`src/rtl/ns_rr_arb.sv`:
```
// rtl/ns_rr_arb.sv - round-robin arbiter with registered one-hot grant and valid/ready handoff
// Optional feature macro: NS_RR_ARB_LOCK_EN (adds lock port to hold priority on the accepted requester)
module ns_rr_arb #(
    parameter int REQ_WIDTH = 8,
    localparam int IDX_W = $clog2(REQ_WIDTH)
) (
    input  logic                 clk,
    input  logic                 rst_n,
    input  logic [REQ_WIDTH-1:0] req,
    input  logic                 gnt_ready,
`ifdef NS_RR_ARB_LOCK_EN
    input  logic                 lock,
`endif
    output logic                 gnt_valid,
    output logic [REQ_WIDTH-1:0] gnt_onehot,
    output logic [IDX_W-1:0]     last_idx
);

    typedef enum logic {
        S_IDLE  = 1'b0,
        S_GRANT = 1'b1
    } state_t;

    state_t               state_q, state_d;
    logic [REQ_WIDTH-1:0] gnt_q, gnt_d;
    logic [IDX_W-1:0]     last_idx_q, last_idx_d;
    logic [IDX_W-1:0]     acc_idx;
    logic [IDX_W-1:0]     ptr_after_accept;

    // Requests strictly above ptr win first; otherwise wrap to the lowest set bit of r.
    function automatic logic [REQ_WIDTH-1:0] rr_pick(
        input logic [REQ_WIDTH-1:0] r,
        input logic [IDX_W-1:0]     ptr
    );
        logic [REQ_WIDTH-1:0] masked;
        logic [REQ_WIDTH-1:0] src;
        logic [REQ_WIDTH-1:0] res;
        logic                 found;
        masked = '0;
        res    = '0;
        found  = 1'b0;
        for (int i = 0; i < REQ_WIDTH; i++) begin
            masked[i] = r[i] && (IDX_W'(i) > ptr);
        end
        src = (|masked) ? masked : r;
        for (int i = 0; i < REQ_WIDTH; i++) begin
            if (src[i] && !found) begin
                res[i] = 1'b1;
                found  = 1'b1;
            end
        end
        return res;
    endfunction

    function automatic logic [IDX_W-1:0] onehot_idx(input logic [REQ_WIDTH-1:0] oh);
        logic [IDX_W-1:0] idx;
        idx = '0;
        for (int i = 0; i < REQ_WIDTH; i++) begin
            if (oh[i]) begin
                idx = idx | IDX_W'(i);
            end
        end
        return idx;
    endfunction

    always_comb begin
        acc_idx = onehot_idx(gnt_q);
`ifdef NS_RR_ARB_LOCK_EN
        // Parking the pointer one below the winner keeps that requester at top priority.
        if (lock) begin
            ptr_after_accept = (acc_idx == '0) ? IDX_W'(REQ_WIDTH - 1) : acc_idx - IDX_W'(1);
        end else begin
            ptr_after_accept = acc_idx;
        end
`else
        ptr_after_accept = acc_idx;
`endif
    end

    always_comb begin
        state_d    = state_q;
        gnt_d      = gnt_q;
        last_idx_d = last_idx_q;
        case (state_q)
            S_IDLE: begin
                if (|req) begin
                    gnt_d   = rr_pick(req, last_idx_q);
                    state_d = S_GRANT;
                end
            end
            S_GRANT: begin
                // Without an accept the grant stays frozen regardless of req.
                if (gnt_ready) begin
                    last_idx_d = ptr_after_accept;
                    if (|req) begin
                        gnt_d = rr_pick(req, ptr_after_accept);
                    end else begin
                        gnt_d   = '0;
                        state_d = S_IDLE;
                    end
                end
            end
            default: begin
                gnt_d   = '0;
                state_d = S_IDLE;
            end
        endcase
    end

    always_ff @(posedge clk or negedge rst_n) begin
        if (!rst_n) begin
            state_q    <= S_IDLE;
            gnt_q      <= '0;
            last_idx_q <= IDX_W'(REQ_WIDTH - 1);
        end else begin
            state_q    <= state_d;
            gnt_q      <= gnt_d;
            last_idx_q <= last_idx_d;
        end
    end

    assign gnt_valid  = (state_q == S_GRANT);
    assign gnt_onehot = gnt_q;
    assign last_idx   = last_idx_q;

endmodule

```
`config.mk`:
```
export PLATFORM = asap7
export DESIGN_NAME = ns_rr_arb
export DESIGN_NICKNAME = d
export VERILOG_FILES = /design/src/rtl/ns_rr_arb.sv
export SDC_FILE = /design/constraint.sdc
export NUM_CORES = 1
export LEC_CHECK = 0
export ABC_AREA = 1
export BUFFER_PORTS_ARGS = -buffer_cell BUFx4_ASAP7_75t_R
export CORE_ASPECT_RATIO = 1.25
export CORE_MARGIN = 1
export CORE_UTILIZATION = 62
export CORNER = BC
export DETAILED_ROUTE_END_ITERATION = 7
export GPL_TIMING_DRIVEN = 0
export PLACE_DENSITY = 0.95
export SLEW_MARGIN = 20
export SYNTH_ARGS = -nofsm -noshare
export SYNTH_HDL_FRONTEND = slang
export SYNTH_SLANG_ARGS = --single-unit
```
`constraint.sdc`:
```
# times in ps, capacitances in fF
create_clock -name clk -period 540 [get_ports clk]
set_clock_uncertainty 20 [all_clocks]
set_input_delay 81 -clock clk [delete_from_list [all_inputs] [get_ports clk]]
set_output_delay 81 -clock clk [all_outputs]
set_load 10 [all_outputs]
```
=== Word level (Yosys, flattened, before mapping) ===
Cells that the tools add are included.

* Flip-flop bits (word level): 12
* Logic and storage cells: 146

* Magnitude comparators: 14
* Eq/ne operators: 2
* Multiplexer cells: 79
* Bitwise logic cells: 1
* Reduce and logical (&&, ||, !) cells: 47

{| class="wikitable"
|+ Operators by type and width
! operator !! count
|-
| 1-bit two-way mux || 66
|-
| 8-bit two-way mux || 5
|-
| 1-bit logical AND || 28
|-
| 3-bit greater-than comparator (first input constant) || 8
|-
| 8-bit case mux with 2 select lines || 1
|-
| 1-bit zero test || 14
|-
| 7-bit OR reduction || 2
|-
| 2-bit by 3-bit greater-than comparator with 1-bit output (first input constant) || 4
|-
| 3-bit two-way mux || 4
|-
| 8-bit OR reduction || 1
|-
| 1-bit by 3-bit greater-than comparator with 1-bit output (first input constant) || 2
|-
| 2-bit two-way mux || 2
|-
| 2-bit inequality test (second input constant) || 2
|-
| 2-bit AND reduction || 2
|-
| 1-bit case mux with 2 select lines || 1
|-
| 1-bit inverter || 1
|}

=== Longest topological paths before layout ===
Gate-level depths: netlist of run 1.

* Depth in word-level cells: 57
* Mapped depth: 13
* Depth with buffers taken out: 12

=== Worst setup path before layout of run 1 ===
Ideal clock, no wire load.

* Kind: input to register
* Start: in req[4]
* End: reg gnt_q[3] (netlist: gnt_onehot[3])
* Library setup time: 15.6 ps
* Arrival: 225.2 ps
* Required time: 504.4 ps
* Slack: 279.3 ps
* Stages on the path: 11
* Buffers on the path: 0
* Cells stage by stage: INVx1 > NAND2x1 > NAND2x1 > NOR2x1 > NOR2x1 > NAND2x1 > NOR2x2 > AOI21x1 > INVx1 > OR4x1 > AOI22x1

* Word-level cells in the longest chain between the ends: 25
* Elaborated cells on any way between the ends: 48

{| class="wikitable"
|+ RTL lines
! element !! line !! RTL
|-
| from (decl) || 9 || <nowiki>input logic [REQ_WIDTH-1:0] req,</nowiki>
|-
| 1-bit logical AND || 43 || <nowiki>masked[i] = r[i] && (IDX_W'(i) > ptr);</nowiki>
|-
| 7-bit OR reduction || 45 || <nowiki>src = (|masked) ? masked : r;</nowiki>
|-
| 8-bit two-way mux || 45 ||
|-
| 1-bit two-way mux || 47 || <nowiki>if (src[i] && !found) begin</nowiki>
|-
| 1-bit two-way mux || 95 || <nowiki>if (|req) begin</nowiki>
|-
| 1-bit two-way mux || 93 || <nowiki>if (gnt_ready) begin</nowiki>
|-
| 1-bit two-way mux || 84 || <nowiki>case (state_q)</nowiki>
|-
| 1-bit zero test || 47 ||
|-
| (+9 left out) || - ||
|-
| 1-bit two-way mux || 93 ||
|-
| 1-bit two-way mux || 84 ||
|-
| 1-bit zero test || 47 ||
|-
| 1-bit logical AND || 47 ||
|-
| 1-bit two-way mux || 47 ||
|-
| 8-bit two-way mux || 95 ||
|-
| 8-bit two-way mux || 93 ||
|-
| 8-bit case mux with 2 select lines || 84 ||
|-
| to (signal assigned) || 117 || <nowiki>gnt_q <= gnt_d;</nowiki>
|-
| to (decl) || 25 || <nowiki>logic [REQ_WIDTH-1:0] gnt_q, gnt_d;</nowiki>
|}

Parallel ways exist; a longest one is shown, timed or not. The select of a mux whose other input is x is not followed.
A chain may end at the register's enable or synchronous reset.

=== Worst setup path after layout of run 1 ===
* Start: reg gnt_q[7] (netlist: gnt_onehot[7])
* End: reg gnt_q[3] (netlist: gnt_onehot[3])

* Word-level cells in the longest chain between the ends: 27
* Elaborated cells on any way between the ends: 39

{| class="wikitable"
|+ RTL lines
! element !! line !! RTL
|-
| 3-bit two-way mux * || 59 || <nowiki>if (oh[i]) begin</nowiki>
|-
| 1-bit by 3-bit greater-than comparator with 1-bit output (tied with other cells) || 43 ||
|-
| 1-bit logical AND || 43 ||
|-
| 7-bit OR reduction || 45 ||
|-
| 8-bit two-way mux * || 45 ||
|-
| 1-bit two-way mux || 47 ||
|-
| 1-bit two-way mux || 95 ||
|-
| 1-bit two-way mux || 93 ||
|-
| (+11 left out) || - ||
|-
| 1-bit two-way mux || 93 ||
|-
| 1-bit two-way mux || 84 ||
|-
| 1-bit zero test || 47 ||
|-
| 1-bit logical AND * || 47 ||
|-
| 1-bit two-way mux * || 47 ||
|-
| 8-bit two-way mux * || 95 ||
|-
| 8-bit two-way mux * || 93 ||
|-
| 8-bit case mux with 2 select lines * || 84 ||
|}

Mark *: on every way between the ends. The rest lies on a longest branch, timed or not. The select of a mux whose other input is x is not followed.

==> results of run 1 <==
## synth_stat cells
master,count
INVx1,35
AOI21x1,16
NAND2x1,15
NOR2x1,13
DFFASRHQNx1,12
AND2x2,10
AO21x1,8
NAND2x2,7
OA21x2,7
AND3x1,6
NOR3x1,6
OAI21x1,6
NOR2x2,5
NAND3x1,4
AOI211x1,2
AOI22x1,2
INVx2,2
OAI22x1,2
OR4x1,2
BUFx2,1
BUFx4,1
BUFx6f,1
INVx4,1
NOR3x2,1
OA211x2,1
OR5x1,1
TIEHIx1,1
## area by class of cell
class                      instances  area [sq um]
tap                               44         1.283
timing repair buffer              22         2.245
clock buffer                       4        0.3937
multi-input combinational        114         12.85
buffer                             3        0.3208
inverter                          38         1.735
sequential                        12         4.549
fill                             146         5.613
tie                               12        0.5249
## metrics by stage
stage	instance area (sq um)	std cells	hold WS (ps)	total power, mW	util
finish	23.90	249	28.20	0.1649	0.8098
global route	23.90	249	28.35	0.1699	0.8098
CTS	23.90	249	28.45	0.1650	0.8098
detailed placement	23.50	245	28.06	0.1373	0.7964
global placement	23.50	245	27.76	0.1357	0.7964
floorplan	19.97	179	25.36	0.1189	-
## state kept, by name, summed over array words and instances (netlist names)
signal      cells
gnt_onehot      8
last_idx        3
gnt_valid       1
## cell families (layout without fill, tap and decap cells)
logic type | after synthesis | after routing
AO/OA/AOI/OAI | 44 | 44
flip-flops | 12 | 12
buffers and inverters | 41 | 67
AND/OR/NAND/NOR | 70 | 70
other | 1 | 12
## power groups by stage
| stage | Clock [mW] | Combinational [mW] | Sequential (mW) |
|---|---|---|---|
| after floorplan | 0 | 0.0805 | 0.0384 |
| after global placement | 0 | 0.0968 | 0.0388 |
| after detailed placement | 0 | 0.0983 | 0.0390 |
| after CTS | 0.0279 | 0.0988 | 0.0383 |
| after global routing | 0.0290 | 0.102 | 0.0386 |
| final | 0.0278 | 0.0989 | 0.0382 |
## critical path: stages, from the launching register on
cell	delay, ps
DFFASRHQNx1	58
NAND2x2	24
NOR2x2	20
NAND2x1	11
NOR2x1	11
NOR2x1	9
NAND2x1	13
NOR2x2	18
AOI21x1	22
INVx1	14
OR4x1	30
AOI22x1	12
## routing by layer
| metal | wire length [um] | vias to the layer above |
|---|---|---|
| M1 | - | 597 |
| M2 | 123 | 798 |
| M3 | 217 | 91 |
| M4 | 35 | 12 |
| M5 | 11 | 0 |
| M6 | 0 | 0 |
| M7 | 0 | - |
## how the worst min path moves through the flow
stage | from | to | cells past startpoint
CTS | gnt_onehot[0] | gnt_onehot[0] | 2
floorplan | gnt_onehot[1] | gnt_onehot[1] | 1
global route | rst_n | gnt_onehot[7] | 1
detailed placement | gnt_onehot[0] | gnt_onehot[0] | 2
global placement | gnt_onehot[0] | gnt_onehot[0] | 2
finish | gnt_onehot[0] | gnt_onehot[0] | 2
==> flow_metrics.py, run 1 <==
metrics = {
    "logic_synthesis": {
        "syn_inst": 168,
        "synth.top_cell.area_share": 0.2334,
        "synthXorXnorAreaFrac": 0,
        "ys_seq_area_frac": 0.2334,
        "synth_seq_cells": 12,
        "synthAdderAreaFrac": 0,
        "synth_top_area_cell": "DFFASRHQNx1",
        "syn_area_per_cell_sq_um": 0.1160,
        "synthSimpleGateAreaFrac": 0.4009,
        "synth_cell_types": 27,
        "synth_comb_area_leader": "simple AND/OR/NAND/NOR gates",
        "netlist_area_sq_um": 19.49,
        "synth-compound-area-share": 0.2580,
        "synth.area.top_cells": "DFFASRHQNx1, AOI21x1, INVx1",
        "yosys_warnings": 1,
    },
    "final_layout": {
        "area_delta_synth_final_pct": 22.59,
        "layout_commonest_cell": "INVx1",
        "n_antenna_cell": 0,
        "drive_gt1_frac": 0.3073,
        "nets": 217,
        "layout_common_cells": "INVx1, BUFx4, AOI21x1",
    },
    "route": {
        "route.detailed.drc": 0,
        "avgRoutedWirePerCell_um": 1.558,
        "vias": 1498,
        "drt-total-wl_um": 388,
        "ant_nets": 0,
        "drtIter0Drc": 22,
        "drt-pass1-iter-count": 3,
        "vias_per_cell": 6.016,
    },
    "clock_tree": {
        "holdBufCountCts": 0,
        "cts_tree": "done",
        "cts_sinks": 12,
        "ctsRootBufferMaster": "BUFx2",
        "clk_pin_slew_ps": 18,
        "post_cts.repair.setup_buffers": 0,
        "clk-insertion-delay-late_ps": 31,
        "cts-resized-gates": 0,
        "numCtsBuffers": 3,
        "cts.htree.levels": 1,
        "clockBufferDepth": 2,
    },
    "timing": {
        "final_hold_viol_count": 0,
        "timing.fmax_ghz": 3.575,
        "slew_headroom": 0.8456,
        "max_slew.worst_pin.slew_ps": 49.40,
        "rsz0062_at_grt": "no",
        "period_minus_slack_ps": 279.7,
        "slew_violations": 0,
        "finalSetupTns_ps": 0,
        "finalCritPeriodShare": 0.5180,
        "setup_violations": 0,
        "setup_slack_ps": 260.3,
    },
    "grt": {
        "grt_overflow_total": 0,
        "gr-usage-m3": 0.2050,
        "m4_usage": 0.02152,
        "grt_pass1_wl_um": 683,
        "use_m2": 0.1867,
        "top_usage_layer": "M3",
        "grt_pass1_vias": 1516,
        "grt_max_degree": 13,
        "grt_use_total": 0.09059,
    },
    "pwr": {
        "power_density_mw_per_mm2": 6902,
        "swShare": 0.5037,
        "combPwrFrac": 0.600,
        "clock_power_share": 0.169,
        "p_int_mw": 0.08184,
        "switching_power_mw": 0.08309,
        "leakagePower_nw": 12.56,
        "pwr-share-seq": 0.232,
        "vdd_drop_max_v": 0.004012,
    },
    "critical_path": {
        "regToRegEndpoint": "gnt_onehot[3]",
        "cp_max_fo": 7,
        "crit_end": "gnt_onehot[3]",
        "worstSetupStartpoint": "gnt_onehot[7]",
        "rrSetupSlack_ps": 260,
        "critPathRequiredTime_ps": 537,
        "cp-start-kind": "flop",
        "end_kind": "flop",
        "worstRegToRegCells": 11,
        "crit_type": "reg2reg",
        "rr_startpoint": "gnt_onehot[7]",
        "arrival_ps": 277,
    },
    "placed_design": {
        "portBuffers": 22,
        "post-dp-hpwl_um": 323.9,
        "post-place-ws_ps": 245.3,
        "gp_congestion": 0.5212,
    },
    "floorplanning": {
        "die-height_um": 8.269,
        "core_area_sq_um": 29.51,
        "die_width_um": 7.015,
        "initial_core_util": 0.6606,
        "rows": 22,
        "die_area_sq_um": 58.01,
        "boundaryPins": 23,
    },
    "run_status": {
        "status": "completed",
    },
    "job": {
        "drv_cap": 0,
    },
    "hold_path": {
        "hp-class": "reg2reg",
    },
}
Power figures use the tool's default switching activity.
==> run 2, diff against run 1 <==
--- a/config.mk
+++ b/config.mk
@@ -9,11 +9,11 @@
 export BUFFER_PORTS_ARGS = -buffer_cell BUFx4_ASAP7_75t_R
 export CORE_ASPECT_RATIO = 1.25
 export CORE_MARGIN = 1
-export CORE_UTILIZATION = 62
+export CORE_UTILIZATION = 57
 export CORNER = BC
 export DETAILED_ROUTE_END_ITERATION = 7
 export GPL_TIMING_DRIVEN = 0
-export PLACE_DENSITY = 0.95
+export PLACE_DENSITY = 0.92
 export SLEW_MARGIN = 20
 export SYNTH_ARGS = -nofsm -noshare
 export SYNTH_HDL_FRONTEND = slang
==> constraint.sdc (replaced) <==
# times in ps, capacitances in fF
create_clock -name clk -period 280 [get_ports clk]
set_clock_uncertainty 20 [all_clocks]
set_input_delay 42 -clock clk [delete_from_list [all_inputs] [get_ports clk]]
set_output_delay 42 -clock clk [all_outputs]
set_load 10 [all_outputs]
==> flow_metrics.py, run 2 (same netlist as run 1, synthesis figures left out) <==
metrics = {
    "run_status": {
        "status": "completed",
    },
    "timing": {
        "finalCritPeriodShare": 0.9769,
        "slew_violations": 0,
        "max_slew.worst_pin.slew_ps": 49.57,
        "finalSetupTns_ps": 0,
        "setup_violations": 0,
        "setup_slack_ps": 6.469,
        "period_minus_slack_ps": 273.5,
        "rsz0062_at_grt": "no",
        "slew_headroom": 0.8451,
        "final_hold_viol_count": 0,
        "timing.fmax_ghz": 3.656,
    },
    "final_layout": {
        "n_antenna_cell": 0,
        "largest_reg_flops": 8,
        "final_util": 0.7486,
        "drive_gt1_frac": 0.3140,
        "layout_common_cells": "INVx1, BUFx4, AOI21x1",
        "nFillCells": 169,
        "final_cells": 253,
        "nets": 219,
        "layout_commonest_cell": "INVx1",
        "area_delta_synth_final_pct": 23.64,
        "postLayoutCellArea_sq_um": 24.10,
    },
    "clock_tree": {
        "ctsRootBufferMaster": "BUFx2",
        "numCtsBuffers": 3,
        "clk_pin_slew_ps": 18,
        "clk-insertion-delay-late_ps": 31,
        "clockBufferDepth": 2,
        "cts-resized-gates": 0,
        "cts_sinks": 12,
        "cts_tree": "done",
        "cts.htree.levels": 1,
    },
    "critical_path": {
        "cp_max_fo": 7,
        "end_kind": "flop",
        "crit_type": "reg2reg",
        "rrSetupSlack_ps": 6,
        "critPathRequiredTime_ps": 280,
        "worstRegToRegCells": 11,
        "arrival_ps": 274,
        "crit_end": "gnt_onehot[4]",
        "regToRegEndpoint": "gnt_onehot[4]",
        "worstSetupStartpoint": "gnt_onehot[7]",
        "rr_startpoint": "gnt_onehot[7]",
        "cp-start-kind": "flop",
    },
    "floorplanning": {
        "die_width_um": 7.230,
        "die_area_sq_um": 61.73,
        "boundaryPins": 23,
        "rows": 23,
        "die-height_um": 8.538,
        "core_area_sq_um": 32.19,
        "initial_core_util": 0.6055,
    },
    "route": {
        "avgRoutedWirePerCell_um": 1.565,
        "vias_per_cell": 6.103,
        "drtIter0Drc": 26,
        "vias": 1544,
        "wl_m3_um": 228,
        "route.detailed.drc": 0,
        "drt-pass1-iter-count": 3,
        "ant_nets": 0,
        "drt-total-wl_um": 396,
        "route.layer.m2.wl_um": 113,
        "route.m4.wl_um": 37,
    },
    "placed_design": {
        "post-dp-hpwl_um": 338.2,
        "post-place-ws_ps": 12.35,
        "place_inst": 247,
        "gp_congestion": 0.5426,
        "portBuffers": 22,
        "placed_area_sq_um": 23.56,
    },
    "pwr": {
        "leakagePower_nw": 12.65,
        "vdd_drop_max_v": 0.008484,
        "power_density_mw_per_mm2": 13220,
    },
    "hold_path": {
        "hp-class": "in2async",
    },
    "grt": {
        "grt_use_total": 0.08574,
        "grt_overflow_total": 0,
        "grt_pass1_wl_um": 659,
        "grt_pass1_vias": 1512,
        "grt_max_degree": 13,
    },
    "job": {
        "drv_cap": 0,
    },
}
-- run 2: cell count changes in the layout (fill, tap and decap cells not counted) --
cell / before / now
BUFx2: 4 / 6
-- run 2: area by class of cell --
cell class,instances,area (sq um),share of cell area
tie cells,12,0.5249,0.02178
clock buffers,4,0.3937,0.01633
multi-input cells,114,12.85,0.5330
inverters,38,1.735,0.07199
repair buffers,24,2.391,0.09921
well taps,46,1.341,0.05566
flip-flops and latches,12,4.549,0.1887
plain buffers,3,0.3208,0.01331
-- run 2: worst min-delay path by stage --
stage               slack [ps]            end     startpoint  depth (start not counted)
floorplan                   -4    last_idx[0]          rst_n                          0
global placement            28  gnt_onehot[0]  gnt_onehot[0]                          2
detailed placement          28  gnt_onehot[0]  gnt_onehot[0]                          2
CTS                          1  gnt_onehot[0]          rst_n                          2
global route               0.6  gnt_onehot[5]          rst_n                          2
finish                       1  gnt_onehot[4]          rst_n                          2
-- run 2: routing by layer --
layer	GRT usage	share of wire
M5	0.03305	0.045
M7	0	0
M4	0.01932	0.093
M2	0.1514	0.29
M3	0.2070	0.58
M6	0	0
-- run 2: through the flow --
| step | power, mW | hold slack (ps) |
|---|---|---|
| 2_1_floorplan | 0.2292 | -3.792 |
| 3_3_place_gp | 0.2617 | 27.78 |
| 5_1_grt | 0.3284 | 0.6008 |
| 3_5_place_dp | 0.2648 | 27.63 |
| 4_1_cts | 0.3192 | 1.188 |
| 6_report | 0.3187 | 1.302 |
-- run 2: repair_timing --
action / CTS / global route
setup endpoints to repair: 0 / 1
setup buffers: 0 / 0
endpoints found under the hold margin: 13 / 0
hold buffers: 2 / 0
-- run 2: power by group --
group | internal [mW] | switching, mW
sequential | 0.0625 | 0.0110
combinational | 0.0654 | 0.126
clock | 0.0304 | 0.0236
total | 0.158 | 0.160
-- run 2: critical path: stages, from the launching register on --
cell and delay, ps:
DFFASRHQNx1 57, NAND2x2 30, NOR2x2 23, NAND2x1 14
NOR2x1 10, NOR2x1 9, NAND2x1 10, NOR2x2 17
OA21x2 25, INVx1 7, OR4x1 24, AOI21x1 9
==> run 3, diff against run 2 <==
--- a/config.mk
+++ b/config.mk
@@ -8,9 +8,10 @@
 export ABC_AREA = 1
 export BUFFER_PORTS_ARGS = -buffer_cell BUFx4_ASAP7_75t_R
 export CORE_ASPECT_RATIO = 1.25
-export CORE_MARGIN = 1
+export CORE_MARGIN = 0.5
 export CORE_UTILIZATION = 57
 export CORNER = BC
+export CTS_CLUSTER_DIAMETER = 40
 export DETAILED_ROUTE_END_ITERATION = 7
 export GPL_TIMING_DRIVEN = 0
 export PLACE_DENSITY = 0.92
==> flow_metrics.py, run 3 (same netlist as run 1, synthesis figures left out) <==
metrics = {
    "final_layout": {
        "layout_commonest_cell": "INVx1",
        "final_util": 0.7192,
        "n_antenna_cell": 0,
        "largest_reg_flops": 8,
        "multi_input_area_sq_um": 12.85,
        "nFillCells": 180,
        "drive_gt1_frac": 0.3140,
        "nets": 219,
        "area_delta_synth_final_pct": 23.94,
        "final_cells": 255,
        "layout_common_cells": "INVx1, BUFx4, AOI21x1",
        "final-seq-area_sq_um": 4.549,
    },
    "route": {
        "drt-pass1-iter-count": 2,
        "vias": 1493,
        "ant_nets": 0,
        "avgRoutedWirePerCell_um": 1.467,
        "drt-total-wl_um": 374,
        "vias_per_cell": 5.855,
        "drtIter0Drc": 22,
        "route.detailed.drc": 0,
    },
    "clock_tree": {
        "clockBufferDepth": 2,
        "cts_tree": "done",
        "cts.htree.levels": 1,
        "ctsRootBufferMaster": "BUFx2",
        "cts_sinks": 12,
        "post_cts.repair.setup_buffers": 0,
        "numCtsBuffers": 3,
        "clk-insertion-delay-late_ps": 31,
        "clk_pin_slew_ps": 19,
    },
    "timing": {
        "period_minus_slack_ps": 274.0,
        "slew_headroom": 0.8474,
        "rsz0062_at_grt": "no",
        "setup_slack_ps": 5.973,
        "slew_violations": 0,
        "timing.fmax_ghz": 3.649,
        "final_hold_viol_count": 0,
        "setup_violations": 0,
        "finalCritPeriodShare": 0.9787,
        "finalSetupTns_ps": 0,
        "max_slew.worst_pin.slew_ps": 48.83,
    },
    "critical_path": {
        "cpPeakStageDelay_ps": 58,
        "crit_type": "reg2reg",
        "cpMaxStageDelayCell": "DFFASRHQNx1",
        "worstSetupStartpoint": "gnt_onehot[7]",
        "rrSetupSlack_ps": 6,
        "end_kind": "flop",
        "regToRegEndpoint": "gnt_onehot[4]",
        "arrival_ps": 274,
        "cp-start-kind": "flop",
        "cp_max_fo": 7,
        "worstRegToRegCells": 11,
        "crit_chain": "NAND2x2 -> NOR2x2 -> NAND2x1 -> NOR2x1 -> NOR2x1 -> NAND2x1 -> NOR2x2 -> OA21x2 -> INVx1 -> OR4x1 -> AOI21x1",
        "critPathRequiredTime_ps": 280,
        "rr_startpoint": "gnt_onehot[7]",
    },
    "floorplanning": {
        "core_area_sq_um": 33.59,
        "rows": 24,
        "die_area_sq_um": 46.96,
        "initial_core_util": 0.5803,
        "boundaryPins": 23,
        "die-height_um": 7.538,
        "die_width_um": 6.230,
    },
    "pwr": {
        "pwr-share-seq": 0.231,
        "power_density_mw_per_mm2": 13180,
        "p_int_mw": 0.1583,
        "switching_power_mw": 0.1602,
        "combPwrFrac": 0.597,
        "vdd_drop_max_v": 0.005580,
        "swShare": 0.5030,
        "clock_power_share": 0.172,
        "leakagePower_nw": 12.65,
    },
    "grt": {
        "grt_pass1_vias": 1478,
        "grt_pass1_wl_um": 630,
        "grt_use_total": 0.1091,
        "grt_overflow_total": 0,
        "grt_max_degree": 13,
    },
    "job": {
        "drv_cap": 0,
    },
    "placed_design": {
        "gp_congestion": 0.5146,
        "post-dp-hpwl_um": 313.9,
        "place_inst": 249,
        "post-place-ws_ps": 12.78,
        "portBuffers": 22,
    },
    "hold_path": {
        "hp-class": "in2async",
    },
    "run_status": {
        "status": "completed",
    },
}
run 3: cell counts in the layout (fill, tap and decap cells not counted):
Identical to the previous run, type by type.
run 3: how the worst max path moves through the flow:
stage	endpoint	slack, ps
2_1_floorplan	gnt_onehot[5]	28
6_report	gnt_onehot[4]	6
5_1_grt	gnt_onehot[4]	2
4_1_cts	gnt_onehot[4]	10
3_5_place_dp	gnt_onehot[4]	13
3_3_place_gp	gnt_onehot[4]	14
run 3: per-layer routing:
metal | GRT usage | wire, um | up-vias
M7 | 0 | 0 | -
M1 | - | - | 602
M2 | 0.2236 | 124 | 815
M5 | 0.01970 | 7 | 0
M3 | 0.2552 | 219 | 65
M6 | 0 | 0 | 0
M4 | 0.01830 | 23 | 11
run 3: layout make-up:
class / count / area share
sequential: 12 / 0.1883
inverter: 38 / 0.07182
tie: 12 / 0.02173
clock buffer: 4 / 0.01629
tap: 48 / 0.05794
buffer: 3 / 0.01328
timing repair buffer: 24 / 0.09897
multi-input combinational: 114 / 0.5317
run 3: power groups by stage:
stage / logic (mW) / clock network [mW] / registers [mW]
final: 0.190 / 0.0547 / 0.0735
after detailed placement: 0.189 / 0 / 0.0751
after global placement: 0.187 / 0 / 0.0749
after CTS: 0.190 / 0.0549 / 0.0737
after floorplan: 0.155 / 0 / 0.0740
after global routing: 0.197 / 0.0558 / 0.0742
run 3: per-stage QoR:
stage | power, mW | area, sq um | hold slack [ps]
floorplan | 0.2292 | 19.97 | -3.792
global placement | 0.2619 | 23.62 | 27.50
detailed placement | 0.2642 | 23.62 | 27.65
finish | 0.3185 | 24.16 | 0.7436
CTS | 0.3187 | 24.16 | 2.023
global route | 0.3267 | 24.16 | 2.035
run 3: what timing repair did:
item                       CTS  global route
hold endpoints to repair    13             0
hold buffers                 2             0
gates resized for setup      0             0
setup endpoints to repair    0             0
run 3: worst max-delay path: cells and delay by family (launching register included):
kind            cells  cell delay (ps)
flops               1               58
compound gates      2               34
buf+inv             1                7
simple gates        8              136
